### src/rtl/dap_swj_seq_pkg.sv
// Shared DAP command constants, SWJ sequencer state encoding and helpers.
package dap_swj_seq_pkg;

  localparam int unsigned BYTE_W     = 8;
  localparam int unsigned BIT_CNT_W  = 9;
  localparam int unsigned BIT_IDX_W  = 3;
  localparam int unsigned RAM_ADDR_W = 10;

  localparam logic [BYTE_W-1:0]     DAP_CMD_SWJ_SEQUENCE = 8'h12;
  localparam logic [BYTE_W-1:0]     DAP_OK               = 8'h00;
  localparam logic [RAM_ADDR_W-1:0] SWJ_RESP_LEN         = 10'd2;

  typedef enum logic [2:0] {
    S_IDLE     = 3'd0,
    S_GET_CNT  = 3'd1,
    S_GET_DATA = 3'd2,
    S_CLK_LOW  = 3'd3,
    S_CLK_HIGH = 3'd4,
    S_RESP0    = 3'd5,
    S_RESP1    = 3'd6,
    S_DONE     = 3'd7
  } swj_state_t;

  // A request count byte of zero encodes a 256-bit sequence.
  function automatic logic [BIT_CNT_W-1:0] swj_bit_count(input logic [BYTE_W-1:0] b);
    return (b == '0) ? BIT_CNT_W'(256) : BIT_CNT_W'(b);
  endfunction

endpackage

### src/rtl/dap_swj_clkgen.sv
// SWCLK half-period timer: load with the half-period value, tick on the last cycle of the phase.
module dap_swj_clkgen #(
  parameter int unsigned DIV_WIDTH = 16
) (
  input  logic                 clk,
  input  logic                 resetn,
  input  logic                 i_load,
  input  logic [DIV_WIDTH-1:0] i_half,
  output logic                 o_tick_c
);

  logic [DIV_WIDTH-1:0] r_cnt;

  // Count down from the loaded value and park at zero.
  always_ff @(posedge clk or negedge resetn) begin
    if (!resetn) begin
      r_cnt <= '0;
    end else if (i_load) begin
      r_cnt <= i_half;
    end else if (r_cnt != '0) begin
      r_cnt <= r_cnt - DIV_WIDTH'(1);
    end
  end

  assign o_tick_c = (r_cnt == '0);

endmodule

### src/rtl/dap_swj_seq.sv
// DAP_SWJ_Sequence worker: reads count and data bytes, clocks bits out on SWCLK/SWDIO, writes the response.
module dap_swj_seq
  import dap_swj_seq_pkg::*;
#(
  parameter int unsigned DIV_WIDTH = 16
) (
  input  logic                  clk,
  input  logic                  resetn,
  input  logic                  enable,
  input  logic [DIV_WIDTH-1:0]  clk_div,
  input  logic                  start,
  output logic                  done,
  input  logic                  dap_in_tvalid,
  output logic                  dap_in_tready,
  input  logic [BYTE_W-1:0]     dap_in_tdata,
  output logic [RAM_ADDR_W-1:0] ram_write_addr,
  output logic [BYTE_W-1:0]     ram_write_data,
  output logic                  ram_write_en,
  output logic [RAM_ADDR_W-1:0] packet_len,
  output logic                  SWCLK_TCK_O,
  output logic                  SWDIO_TMS_O,
  output logic                  SWDIO_TMS_T
);

  swj_state_t            r_state, w_state_next;
  logic [DIV_WIDTH-1:0]  r_clk_div;
  logic [BIT_CNT_W-1:0]  r_bit_cnt, w_bit_cnt_next;
  logic [BIT_IDX_W-1:0]  r_bit_idx, w_bit_idx_next;
  logic [BYTE_W-1:0]     r_shift, w_shift_next;

  logic                  r_done, w_done_next;
  logic                  r_tready, w_tready_next;
  logic                  r_ram_en, w_ram_en_next;
  logic [RAM_ADDR_W-1:0] r_ram_addr, w_ram_addr_next;
  logic [BYTE_W-1:0]     r_ram_data, w_ram_data_next;
  logic [RAM_ADDR_W-1:0] r_packet_len, w_packet_len_next;
  logic                  r_swclk, w_swclk_next;
  logic                  r_swdio_o, w_swdio_o_next;
  logic                  r_swdio_t, w_swdio_t_next;

  logic                  w_start_ok;
  logic                  w_xfer;
  logic                  w_tick;
  logic                  w_load;

  assign w_start_ok = (r_state == S_IDLE) && start && enable;
  assign w_xfer     = dap_in_tvalid && r_tready;

  dap_swj_clkgen #(.DIV_WIDTH(DIV_WIDTH)) u_clkgen (
    .clk      (clk),
    .resetn   (resetn),
    .i_load   (w_load),
    .i_half   (r_clk_div),
    .o_tick_c (w_tick)
  );

  // State register.
  always_ff @(posedge clk or negedge resetn) begin
    if (!resetn) begin
      r_state <= S_IDLE;
    end else begin
      r_state <= w_state_next;
    end
  end

  // Next state, datapath updates and next values of every registered output.
  always_comb begin
    w_state_next      = r_state;
    w_bit_cnt_next    = r_bit_cnt;
    w_bit_idx_next    = r_bit_idx;
    w_shift_next      = r_shift;
    w_done_next       = 1'b0;
    w_tready_next     = 1'b0;
    w_ram_en_next     = 1'b0;
    w_ram_addr_next   = r_ram_addr;
    w_ram_data_next   = r_ram_data;
    w_packet_len_next = r_packet_len;
    w_swclk_next      = r_swclk;
    w_swdio_o_next    = r_swdio_o;
    w_swdio_t_next    = r_swdio_t;
    w_load            = 1'b0;

    case (r_state)
      S_IDLE: begin
        if (w_start_ok) begin
          w_state_next   = S_GET_CNT;
          w_bit_cnt_next = '0;
          w_bit_idx_next = '0;
          w_shift_next   = '0;
        end
      end
      S_GET_CNT: begin
        if (w_xfer) begin
          w_bit_cnt_next = swj_bit_count(dap_in_tdata);
          w_state_next   = S_GET_DATA;
        end
      end
      S_GET_DATA: begin
        if (w_xfer) begin
          w_shift_next   = dap_in_tdata;
          w_bit_idx_next = '0;
          w_state_next   = S_CLK_LOW;
        end
      end
      S_CLK_LOW: begin
        if (w_tick) begin
          w_state_next = S_CLK_HIGH;
        end
      end
      S_CLK_HIGH: begin
        if (w_tick) begin
          w_shift_next   = r_shift >> 1;
          w_bit_idx_next = r_bit_idx + BIT_IDX_W'(1);
          w_bit_cnt_next = r_bit_cnt - BIT_CNT_W'(1);
          if (r_bit_cnt == BIT_CNT_W'(1)) begin
            w_state_next = S_RESP0;
          end else if (r_bit_idx == BIT_IDX_W'(7)) begin
            w_state_next = S_GET_DATA;
          end else begin
            w_state_next = S_CLK_LOW;
          end
        end
      end
      S_RESP0: w_state_next = S_RESP1;
      S_RESP1: w_state_next = S_DONE;
      S_DONE:  w_state_next = S_IDLE;
      default: w_state_next = S_IDLE;
    endcase

    // Losing enable abandons the sequence from any busy state.
    if (!enable && (r_state != S_IDLE)) begin
      w_state_next = S_IDLE;
    end

    // Outputs are registered from the next state so they line up with the state register.
    w_tready_next = (w_state_next == S_GET_CNT) || (w_state_next == S_GET_DATA);
    w_done_next   = (w_state_next == S_DONE);
    w_load        = ((w_state_next == S_CLK_LOW) || (w_state_next == S_CLK_HIGH)) &&
                    (w_state_next != r_state);

    case (w_state_next)
      S_RESP0: begin
        w_ram_en_next   = 1'b1;
        w_ram_addr_next = RAM_ADDR_W'(0);
        w_ram_data_next = DAP_CMD_SWJ_SEQUENCE;
      end
      S_RESP1: begin
        w_ram_en_next   = 1'b1;
        w_ram_addr_next = RAM_ADDR_W'(1);
        w_ram_data_next = DAP_OK;
      end
      default: ;
    endcase

    if (w_start_ok) begin
      w_packet_len_next = '0;
    end else if (w_state_next == S_DONE) begin
      w_packet_len_next = SWJ_RESP_LEN;
    end

    case (w_state_next)
      S_IDLE: begin
        w_swclk_next   = 1'b1;
        w_swdio_o_next = 1'b1;
        w_swdio_t_next = 1'b1;
      end
      S_CLK_LOW: begin
        w_swclk_next   = 1'b0;
        w_swdio_o_next = w_shift_next[0];
        w_swdio_t_next = 1'b0;
      end
      S_CLK_HIGH: begin
        w_swclk_next   = 1'b1;
      end
      default: ;
    endcase
  end

  // Datapath and output registers.
  always_ff @(posedge clk or negedge resetn) begin
    if (!resetn) begin
      r_clk_div    <= '0;
      r_bit_cnt    <= '0;
      r_bit_idx    <= '0;
      r_shift      <= '0;
      r_done       <= 1'b0;
      r_tready     <= 1'b0;
      r_ram_en     <= 1'b0;
      r_ram_addr   <= '0;
      r_ram_data   <= '0;
      r_packet_len <= '0;
      r_swclk      <= 1'b1;
      r_swdio_o    <= 1'b1;
      r_swdio_t    <= 1'b1;
    end else begin
      if (w_start_ok) begin
        r_clk_div <= clk_div;
      end
      r_bit_cnt    <= w_bit_cnt_next;
      r_bit_idx    <= w_bit_idx_next;
      r_shift      <= w_shift_next;
      r_done       <= w_done_next;
      r_tready     <= w_tready_next;
      r_ram_en     <= w_ram_en_next;
      r_ram_addr   <= w_ram_addr_next;
      r_ram_data   <= w_ram_data_next;
      r_packet_len <= w_packet_len_next;
      r_swclk      <= w_swclk_next;
      r_swdio_o    <= w_swdio_o_next;
      r_swdio_t    <= w_swdio_t_next;
    end
  end

  assign done           = r_done;
  assign dap_in_tready  = r_tready;
  assign ram_write_en   = r_ram_en;
  assign ram_write_addr = r_ram_addr;
  assign ram_write_data = r_ram_data;
  assign packet_len     = r_packet_len;
  assign SWCLK_TCK_O    = r_swclk;
  assign SWDIO_TMS_O    = r_swdio_o;
  assign SWDIO_TMS_T    = r_swdio_t;

endmodule
### config.mk
export PLATFORM = ihp-sg13g2
export DESIGN_NAME = dap_swj_seq
export DESIGN_NICKNAME = d
export VERILOG_FILES = /design/src/rtl/dap_swj_seq_pkg.sv /design/src/rtl/dap_swj_clkgen.sv /design/src/rtl/dap_swj_seq.sv
export SDC_FILE = /design/constraint.sdc
export NUM_CORES = 1
export LEC_CHECK = 0
export BUFFER_PORTS_ARGS = -buffer_cell sg13g2_buf_4
export CORE_MARGIN = 24
export CORE_UTILIZATION = 29
export DETAILED_ROUTE_END_ITERATION = 7
export GPL_ROUTABILITY_DRIVEN = 0
export HOLD_SLACK_MARGIN = 0.1
export PLACE_DENSITY = 0.47
export SYNTH_ARGS = -nofsm -noshare
export SYNTH_HDL_FRONTEND = slang
export SYNTH_SLANG_ARGS = --single-unit
### constraint.sdc
create_clock -name clk -period 1.6 [get_ports clk]
set_clock_uncertainty 0.05 [all_clocks]
set_input_delay 0.32 -clock clk [delete_from_list [all_inputs] [get_ports clk]]
set_output_delay 0.32 -clock clk [all_outputs]
set_load 0.005 [all_outputs]
==> metrics.txt, run 1 <==
area enclosed by the die boundary=38,500 um^2; worst-path fanout max=8; number of nets with antenna violations after detailed routing=0; multi-input gate area in the final layout=2820 um^2; total length of routed Metal3 wires=between 6 and 7 mm; buffer cell driving the clock tree root=sg13g2_buf_8; Setup crit start kind=register; Worst path max stage delay=0.27 ns; total negative slack=-2.41 ns; number of distinct standard cells referenced by the synthesized netlist=33; fill cell count=1,342; category of the worst setup path capture point=register; FF+latch area=roughly 3100 um^2; cell class contributing the biggest share of worst-path delay=simple AND/OR/NAND/NOR gates; Ports=63; depth of the CTS H-tree=4; Final WS setup=-0.160 ns; commonest non-fill, non-tap cells in the layout=133 x sg13g2_buf_1, 63 x sg13g2_dfrbpq_1, 42 x sg13g2_buf_4; register share of total power=43.7%; arrival time at the worst endpoint=1.88 ns; Net Sw Frac=23.9%; final hold slack=0.168 ns; leading post-synthesis cells by cell area=sg13g2_dfrbpq_1 49%, sg13g2_mux2_1 9.4%, sg13g2_buf_1 4.0%; Total Routed Length=13.9 mm; First DRT Iteration DRCs=157; Cells after DPL=about 520; Synth area leader=sg13g2_dfrbpq_1; WL Metal2=7.31 mm; Global Route Usage Sum=4.93%; ratio of final minimum period to clock period=110%; number of global-route vias before repair=3,360; pin count of the biggest net entering global routing=17; routed wl Metal4=172 um; actual slew at the worst max-slew pin=between 0.3 and 0.4 ns; most common cell after layout, fill and taps aside=sg13g2_buf_1; class of the tightest hold or removal check=in -> async; floorplan die height=roughly 200 um; total grt overflow=0; core box area=21,200 um^2; r2r worst-path depth=9; Most Frequent Cell on Critical Path=sg13g2_nor4_2; layout net count=590; final HPWL from detailed placement=10.8 mm; final antenna diode count=0; synthesized netlist cell count=384; IR Drop Worst-Case VDD=11.5 mV; TritonCTS clock tree=built; Port Buffers=38; effective utilization at floorplan=30.0%; share of cells above drive strength 1=16.7%; via count normalized by instance count=5.56; final routed DRC violation total=0; violated checks=max-fanout violations, negative setup slack; total via count after detailed routing=3,194; synth-to-layout area growth=38.2%; Mapped Avg Cell Area=16.6 um^2; internal power=5.63 mW; maximum count of clock buffers along a single path=2; finished layout cell area=8800 um^2; YS warnings=1; final setup violation count=22; cell count along the critical path=9; clock slew seen by the registers of the worst setup and hold paths=about 0.030 ns; post-route non-filler standard cell count=574; count of final max-slew check failures=0; netlist area before placement=around 6400 um^2; flip-flop and latch count after synthesis=64; Avg WL per Cell=roughly 24 um; dominant register cell in the synthesized netlist=sg13g2_dfrbpq_1; switching pwr=1.77 mW; Cell Area, Placed=about 7700 um^2; status=finished with violations; horizontal die dimension=196 um; unrepaired setup endpoints after global routing=yes; max_slew headroom=86.0%; initial antenna violation count=0; tapcell count=0; origin of the critical flop-to-flop path=u_clkgen.r_cnt[7]; count of endpoints failing hold in the final timing report=0; buffering stage count on the worst path with inverters included=2; Static Leak=830 nW; critical path launch point=u_clkgen.r_cnt[7]; uppermost metal layer occupied by signal nets=Metal4; Max Cap Violations=0; f_max=0.568 GHz; combinational fraction of design power=26.5%; Max stage delay cell, worst path=sg13g2_a221oi_1; Detailed Routing Iterations Pass 1=4; global-route wire length before repair=21.8 mm; sequential element share of the synthesized area=49.3%; number of buffers inserted during clock tree synthesis=17; Placement Rows=38; Critical R2R Capture=u_clkgen.r_cnt[1]; top cell type's share of synthesized area=between 40% and 50%; critical path class=reg -> reg; end point of the critical path=u_clkgen.r_cnt[1]; number of max-fanout violations in the final report=1; ordered list of cells on the worst path=nor4_2 > and3_1 > nand4_1 > a221oi_1 > nor4_2 > a22oi_1 > buf_8 > buf_4 > mux2_1; Tmin final=1.76 ns; clock latency on the worst-skew pair=0.29 ns; clock power share=approximately 30%; Hold Buf Count CTS=0; data required time at the worst endpoint=1.72 ns; final total power=7.40 mW; clk sink count=64; register-to-register setup slack=-0.16 ns; areal power density over the cells=between 800 and 900 nW/um^2
[synthesized netlist by cell type, drive strengths merged, types with 3 or more instances]
| cell | instances |
|---|---|
| dfrbpq | 64 |
| buf | 41 |
| mux2 | 33 |
| nand2 | 32 |
| nor2 | 31 |
| o21ai | 28 |
| inv | 20 |
| a22oi | 19 |
| a21oi | 16 |
| nand3 | 15 |
| nor3 | 13 |
| nor4 | 12 |
| nand2b | 9 |
| a21o | 8 |
| and2 | 8 |
| nand4 | 8 |
| nor2b | 7 |
| xnor2 | 5 |
| or2 | 4 |
| a221oi | 3 |
[sequential cells by signal, indices dropped and copies added, names as in the netlist]
register and flops:
r_clk_div 16, u_clkgen.r_cnt 16, r_bit_cnt 9, r_shift 8, r_bit_idx 3, r_state 3, SWCLK_TCK_O 1, SWDIO_TMS_O 1
SWDIO_TMS_T 1, dap_in_tready 1, done 1, packet_len 1, ram_write_addr 1, ram_write_data 1, ram_write_en 1
[cell families (layout without fill, tap and decap cells)]
family,count (synthesis),count (layout),synth area share [%]
compound gates,74,74,11.8
xor+xnor,7,7,1.60
buf+inv,61,228,7.44
flops,64,64,49.3
mux,33,33,9.41
other cells,1,24,0.114
simple gates,144,144,20.4
[repair_timing]
item / 4_1_cts / 5_1_grt
setup endpoints to repair: 22 / 42
gates resized for setup: 13 / 12
hold endpoints to repair: 0 / 0
pin swaps: 19 / 15
setup buffers: 8 / 15
[power by group through the flow]
stage                     clock network, mW  registers, mW  logic [mW]
after floorplan                           0           3.24        1.13
after global placement                    0           3.26        1.84
after detailed placement                  0           3.26        1.86
after CTS                              2.25           3.24        1.92
after global routing                   2.32           3.29        2.21
final                                  2.20           3.23        1.96
[cell type report]
class	instances	area share, %
sequential	64	35.7
multi-input combinational	258	32.1
timing repair buffer	176	19.2
clock buffer	32	9.76
tie	24	1.98
inverter	20	1.28
[per-stage QoR]
| step | worst slack, ns | util (%) |
|---|---|---|
| final | -0.160 | 41.4 |
| after global routing | -0.283 | 41.4 |
| after CTS | -0.124 | 40.7 |
| after detailed placement | -0.208 | 36.1 |
| after global placement | -0.160 | 36.1 |
| after floorplan | -0.0609 | - |
[worst register-to-register path: stages (launching register included)]
cell and delay (ns):
sg13g2_dfrbpq_1 0.18, sg13g2_nor4_2 0.19, sg13g2_and3_1 0.21, sg13g2_nand4_1 0.15, sg13g2_a221oi_1 0.27, sg13g2_nor4_2 0.09
sg13g2_a22oi_1 0.15, sg13g2_buf_8 0.13, sg13g2_buf_4 0.09, sg13g2_mux2_1 0.15
[worst min path at each step]
stage,startpoint,endpoint,slack (ns),cells after the start
finish,resetn,r_clk_div[2],0.17,1
global route,resetn,r_clk_div[2],0.15,1
CTS,clk_div[1],r_clk_div[1],0.14,2
detailed placement,r_shift[2],r_shift[2],0.23,2
global placement,r_shift[6],r_shift[6],0.22,2
floorplan,r_shift[1],r_shift[1],0.21,2
[layer usage]
layer / global-route usage (%) / up-vias
Metal4: 0 / 0
Metal5: 0 / -
Metal1: - / 1729
Metal3: 8.36 / 52
Metal2: 11.7 / 1413
Note: power is estimated with default switching activity, not from simulation.
==> run 2, diff against run 1 <==
--- a/config.mk
+++ b/config.mk
@@ -12,6 +12,7 @@
 export GPL_ROUTABILITY_DRIVEN = 0
 export HOLD_SLACK_MARGIN = 0.1
 export PLACE_DENSITY = 0.47
+export RECOVER_POWER = 50
 export SYNTH_ARGS = -nofsm -noshare
 export SYNTH_HDL_FRONTEND = slang
 export SYNTH_SLANG_ARGS = --single-unit
==> run 2 against run 1 <==
The run still ends with max-fanout violations, negative setup slack unresolved. Critical path type unchanged. Count of clock-buffer cells in the layout unchanged. Sequential share of layout area up 0.074 points. Die area unchanged. Clock power about the same. Largest cell class unchanged. Routed wire length down 0.19%. Register-to-register slack about the same. Design area down 0.21%. Utilization down 0.085 points. Sequential power about the same. Non-clock buffer count unchanged.
==> metrics.txt, run 2 (synthesized netlist as in run 1, its figures left out) <==
areal power density over the cells=843 nW/um^2 (+0.16%); IR Drop Worst-Case VDD=11.5 mV (about the same); Max Cap Violations=0 (unchanged); number of nets with antenna violations after detailed routing=0 (unchanged); total grt overflow=0 (unchanged); floorplan die height=196 um (unchanged); effective utilization at floorplan=30.0% (unchanged); share of cells above drive strength 1=16.0% (-0.70 points); global-route wire length before repair=21.8 mm (unchanged); area enclosed by the die boundary=38,500 um^2 (unchanged); Total Routed Length=13.9 mm (-0.19%); unrepaired setup endpoints after global routing=yes; layout net count=590 (unchanged); Global Route Usage Sum=4.93% (unchanged); Avg WL per Cell=24.2 um (-0.19%); data required time at the worst endpoint=1.72 ns (about the same); final antenna diode count=0 (unchanged); ordered list of cells on the worst path=nor4_2 > and3_1 > nand4_1 > a221oi_1 > nor4_2 > a22oi_1 > buf_8 > buf_4 > mux2_1; initial antenna violation count=0 (unchanged); Setup crit start kind=register; Tmin final=1.76 ns (+0.00136 ns); count of endpoints failing hold in the final timing report=0 (unchanged); depth of the CTS H-tree=4 (unchanged); final routed DRC violation total=0 (unchanged); max_slew headroom=86.0% (unchanged); Detailed Routing Iterations Pass 1=4 (unchanged); f_max=0.568 GHz (about the same); Port Buffers=38 (unchanged); most common cell after layout, fill and taps aside=sg13g2_buf_1; maximum count of clock buffers along a single path=2 (unchanged); biggest regs=r_clk_div: 16 flops, u_clkgen.r_cnt: 16 flops, r_bit_cnt: 9 flops; Ports=63 (unchanged); number of max-fanout violations in the final report=1 (unchanged); horizontal die dimension=196 um (unchanged); final total power=7.40 mW (about the same); worst-path fanout max=8 (unchanged); category of the worst setup path capture point=register; Final WS setup=-0.161 ns (-0.00136 ns); via count normalized by instance count=5.58 (+0.22%); arrival time at the worst endpoint=1.89 ns (about the same); final setup violation count=22 (unchanged); total negative slack=-2.39 ns (+0.0240 ns); clk sink count=64 (unchanged); number of buffers inserted during clock tree synthesis=17 (unchanged); Hold Path Depth=2; Hold Buf Count CTS=0 (unchanged); clock latency on the worst-skew pair=0.29 ns (about the same); r2r worst-path depth=9 (unchanged); post-route non-filler standard cell count=574 (unchanged); tapcell count=0 (unchanged); synth-to-layout area growth=38.0%; total via count after detailed routing=3,201 (+0.22%); actual slew at the worst max-slew pin=0.351 ns (unchanged); Most Frequent Cell on Critical Path=sg13g2_nor4_2; ratio of final minimum period to clock period=110% (about the same); Cells after DPL=523 (unchanged); Placement Rows=38 (unchanged); count of final max-slew check failures=0 (unchanged); First DRT Iteration DRCs=171 (+8.9%); Static Leak=830 nW (about the same); buffer cell driving the clock tree root=sg13g2_buf_8; critical path class=reg -> reg; class of the tightest hold or removal check=in -> reg; core box area=21,200 um^2 (unchanged); final HPWL from detailed placement=10.8 mm (unchanged); clock slew seen by the registers of the worst setup and hold paths=0.03 ns (about the same); pin count of the biggest net entering global routing=17 (unchanged); commonest non-fill, non-tap cells in the layout=137 x sg13g2_buf_1, 63 x sg13g2_dfrbpq_1, 40 x sg13g2_buf_4; Max stage delay cell, worst path=sg13g2_a221oi_1; status=finished with violations; final hold slack=0.168 ns (-0.00000100 ns); violated checks=max-fanout violations, negative setup slack; Worst path max stage delay=0.27 ns (about the same); TritonCTS clock tree=built; number of global-route vias before repair=3,360 (unchanged)
run 2: area by class of cell:
type | instances | area (um^2)
Clock buffer | 32 | 858
Fill cell | 1346 | 12500
Inverter | 20 | 112
Multi-Input combinational cell | 258 | 2820
Sequential cell | 64 | 3140
Tie cell | 24 | 174
Timing Repair Buffer | 176 | 1670
run 2: repair_timing:
action	4_1_cts	5_1_grt
endpoints found under the setup margin	22	42
resized for setup	13	12
setup buffers	8	15
pin swaps	19	15
gates cloned	0	0
run 2: per-stage QoR:
step           utilization, %  instance area (um^2)  worst slack [ns]
3_5_place_dp             36.1                  7670            -0.208
3_3_place_gp             36.1                  7670            -0.160
4_1_cts                  40.7                  8650            -0.124
6_report                 41.3                  8780            -0.161
5_1_grt                  41.3                  8780            -0.283
2_1_floorplan               -                  6530           -0.0609
run 2: final timing paths:
path,start,slack [ns],to
setup reg to reg,u_clkgen.r_cnt[7],-0.16,u_clkgen.r_cnt[1]
setup / recovery,u_clkgen.r_cnt[7],-0.16,u_clkgen.r_cnt[1]
hold reg to reg,r_shift[3],0.23,r_shift[3]
max in group asynchronous,resetn,0.70,u_clkgen.r_cnt[6]
hold / removal,clk_div[1],0.17,r_clk_div[1]
min in group asynchronous,resetn,0.22,r_clk_div[2]
run 2: power breakdown:
| group | total (mW) | switching (mW) | internal (mW) |
|---|---|---|---|
| sequential | 3.23 | 0.217 | 3.02 |
| combinational | 1.96 | 0.950 | 1.01 |
| clock | 2.20 | 0.604 | 1.60 |
| total | 7.40 | 1.77 | 5.62 |
run 2: critical path: cells and delay by family (launching register included):
| kind | cells | cell delay (ns) |
|---|---|---|
| buffers and inverters | 2 | 0.22 |
| flip-flops | 1 | 0.18 |
| multiplexers | 1 | 0.15 |
| AND/OR/NAND/NOR | 4 | 0.63 |
| AO/OA/AOI/OAI | 2 | 0.42 |
run 2: layer usage:
| layer | global-route usage, % | wire length (um) |
|---|---|---|
| Metal2 | 11.7 | 7260 |
| Metal3 | 8.36 | 6440 |
| Metal4 | 0 | 175 |
| Metal5 | 0 | 0 |
==> run 3, diff against run 2 <==
--- a/config.mk
+++ b/config.mk
@@ -8,6 +8,7 @@
 export BUFFER_PORTS_ARGS = -buffer_cell sg13g2_buf_4
 export CORE_MARGIN = 24
 export CORE_UTILIZATION = 29
+export CTS_BUF_LIST = sg13g2_buf_8
 export DETAILED_ROUTE_END_ITERATION = 7
 export GPL_ROUTABILITY_DRIVEN = 0
 export HOLD_SLACK_MARGIN = 0.1
==> run 3 against run 2 <==
The run still ends with max-fanout violations, negative setup slack unresolved. Critical endpoint is now u_clkgen.r_cnt[0]. Sequential power about the same. Global-route usage about the same. Power decreased by 12%.
==> metrics.txt, run 3 (synthesized netlist as in run 1, its figures left out) <==
status=finished with violations; violated checks=max-fanout violations, negative setup slack; class of the tightest hold or removal check=in -> reg; Cells after DPL=523 (unchanged); critical path class=reg -> reg; synth-to-layout area growth=32.2%; total via count after detailed routing=3,179 (-0.69%); post-placement setup slack=-0.208 ns (unchanged); buffer cell driving the clock tree root=sg13g2_buf_8; WL Metal2=7.22 mm (-0.55%); layout net count=588 (-0.34%); ratio of final minimum period to clock period=110% (about the same); count of final max-slew check failures=0 (unchanged); final HPWL from detailed placement=10.8 mm (unchanged); Setup crit start kind=register; floorplan die height=196 um (unchanged); Final WS setup=-0.161 ns (+0.000430 ns); final setup violation count=23 (+4.5%); global-route wire length before repair=21.8 mm (about the same); Tmin final=1.76 ns (-0.000430 ns); number of max-fanout violations in the final report=1 (unchanged); number of buffers inserted during clock tree synthesis=17 (unchanged); clock latency on the worst-skew pair=0.23 ns (-0.06 ns); areal power density over the cells=771 nW/um^2 (-8.5%); arrival time at the worst endpoint=1.82 ns (-0.07 ns); effective utilization at floorplan=30.0% (unchanged); unrepaired setup endpoints after global routing=yes; tapcell count=0 (unchanged); via count normalized by instance count=5.56 (-0.34%); IR Drop Worst-Case VDD=9.07 mV (-21%); maximum count of clock buffers along a single path=2 (unchanged); actual slew at the worst max-slew pin=0.343 ns (-0.00798 ns); Hold Buf Count CTS=0 (unchanged); Port Buffers=38 (unchanged); most common cell after layout, fill and taps aside=sg13g2_buf_1; Global Route Usage Sum=4.90% (-0.030 points); Detailed Routing Iterations Pass 1=4 (unchanged); number of global-route vias before repair=3,368 (+0.24%); total length of routed Metal3 wires=6.44 mm (about the same); worst-path fanout max=7 (-1); clock slew seen by the registers of the worst setup and hold paths=0.03 ns (about the same); post-route non-filler standard cell count=572 (-0.35%); depth of the CTS H-tree=4 (unchanged); count of endpoints failing hold in the final timing report=0 (unchanged); Max Cap Violations=0 (unchanged); routed wl Metal4=105 um (-40%); max_slew headroom=86.3% (+0.32 points); uppermost metal layer occupied by signal nets=Metal4; Static Leak=842 nW (+1.4%); finished layout cell area=8410 um^2 (-4.2%); final hold slack=0.232 ns (+0.0635 ns); clk sink count=64 (unchanged); category of the worst setup path capture point=register; r2r worst-path depth=10 (+1); First DRT Iteration DRCs=163 (-4.7%); biggest regs=r_clk_div: 16 flops, u_clkgen.r_cnt: 16 flops, r_bit_cnt: 9 flops; Cell Area, Placed=7670 um^2 (unchanged); Total Routed Length=13.8 mm (-0.83%); area enclosed by the die boundary=38,500 um^2 (unchanged); Hold Path Depth=2 (unchanged); Placement Rows=38 (unchanged); f_max=0.568 GHz (about the same); total grt overflow=0 (unchanged); share of cells above drive strength 1=15.7% (-0.29 points); TritonCTS clock tree=built; horizontal die dimension=196 um (unchanged); commonest non-fill, non-tap cells in the layout=119 x sg13g2_buf_1, 63 x sg13g2_dfrbpq_1, 40 x sg13g2_buf_4; pin count of the biggest net entering global routing=17 (unchanged); core box area=21,200 um^2 (unchanged); data required time at the worst endpoint=1.66 ns (-0.06 ns); Ports=63 (unchanged); final antenna diode count=0 (unchanged); initial antenna violation count=0 (unchanged); Avg WL per Cell=24.1 um (-0.48%); final routed DRC violation total=0 (unchanged); number of nets with antenna violations after detailed routing=0 (unchanged)
[run 3: timing repair]
action,4_1_cts,5_1_grt
hold endpoints to repair,0,0
endpoints found under the setup margin,21,44
setup buffers,11,9
resized for setup,11,13
pin swaps,16,15
[run 3: power by group]
part / internal [mW] / switching (mW) / total [mW]
Sequential: 3.01 / 0.218 / 3.23
Combinational: 1.01 / 0.944 / 1.96
Clock: 0.800 / 0.496 / 1.30
[run 3: path summary, 6_finish.rpt]
check                                   start                end  slack [ns]
max in group asynchronous              resetn  u_clkgen.r_cnt[6]        0.64
min                               clk_div[13]      r_clk_div[13]        0.23
max reg2reg                u_clkgen.r_cnt[10]  u_clkgen.r_cnt[0]       -0.16
min reg2reg                        r_shift[3]         r_shift[3]        0.23
max                        u_clkgen.r_cnt[10]  u_clkgen.r_cnt[0]       -0.16
min in group asynchronous              resetn       r_clk_div[2]        0.29
[run 3: worst max-delay path, cell delays in order (launching register included)]
cell,delay [ns]
sg13g2_dfrbpq_1,0.18
sg13g2_nor4_2,0.19
sg13g2_and3_1,0.20
sg13g2_nand4_1,0.15
sg13g2_a221oi_1,0.19
sg13g2_buf_2,0.13
sg13g2_nor4_2,0.04
sg13g2_a22oi_1,0.13
sg13g2_buf_8,0.13
sg13g2_buf_4,0.09
sg13g2_mux2_1,0.15
[run 3: per-layer routing]
layer,global-route usage (%),vias up
Metal5,0,-
Metal2,11.6,1422
Metal4,0,0
Metal1,-,1719
Metal3,8.30,38
[run 3: cell type report]
cell class | instances | area (um^2)
multi-input cells | 258 | 2820
clock inverters | 15 | 81.6
fillers | 1374 | 12800
flip-flops and latches | 64 | 3140
repair buffers | 174 | 1690
clock buffers | 17 | 401
inverters | 20 | 111
tie cells | 24 | 174
[run 3: metrics by stage]
step / total power, mW / setup TNS (ns) / util [%]
2_1_floorplan: 4.37 / -0.607 / -
3_3_place_gp: 5.10 / -2.17 / 36.1
3_5_place_dp: 5.12 / -2.99 / 36.1
4_1_cts: 6.51 / -1.48 / 39.1
5_1_grt: 6.89 / -7.12 / 39.6
6_report: 6.48 / -2.37 / 39.6
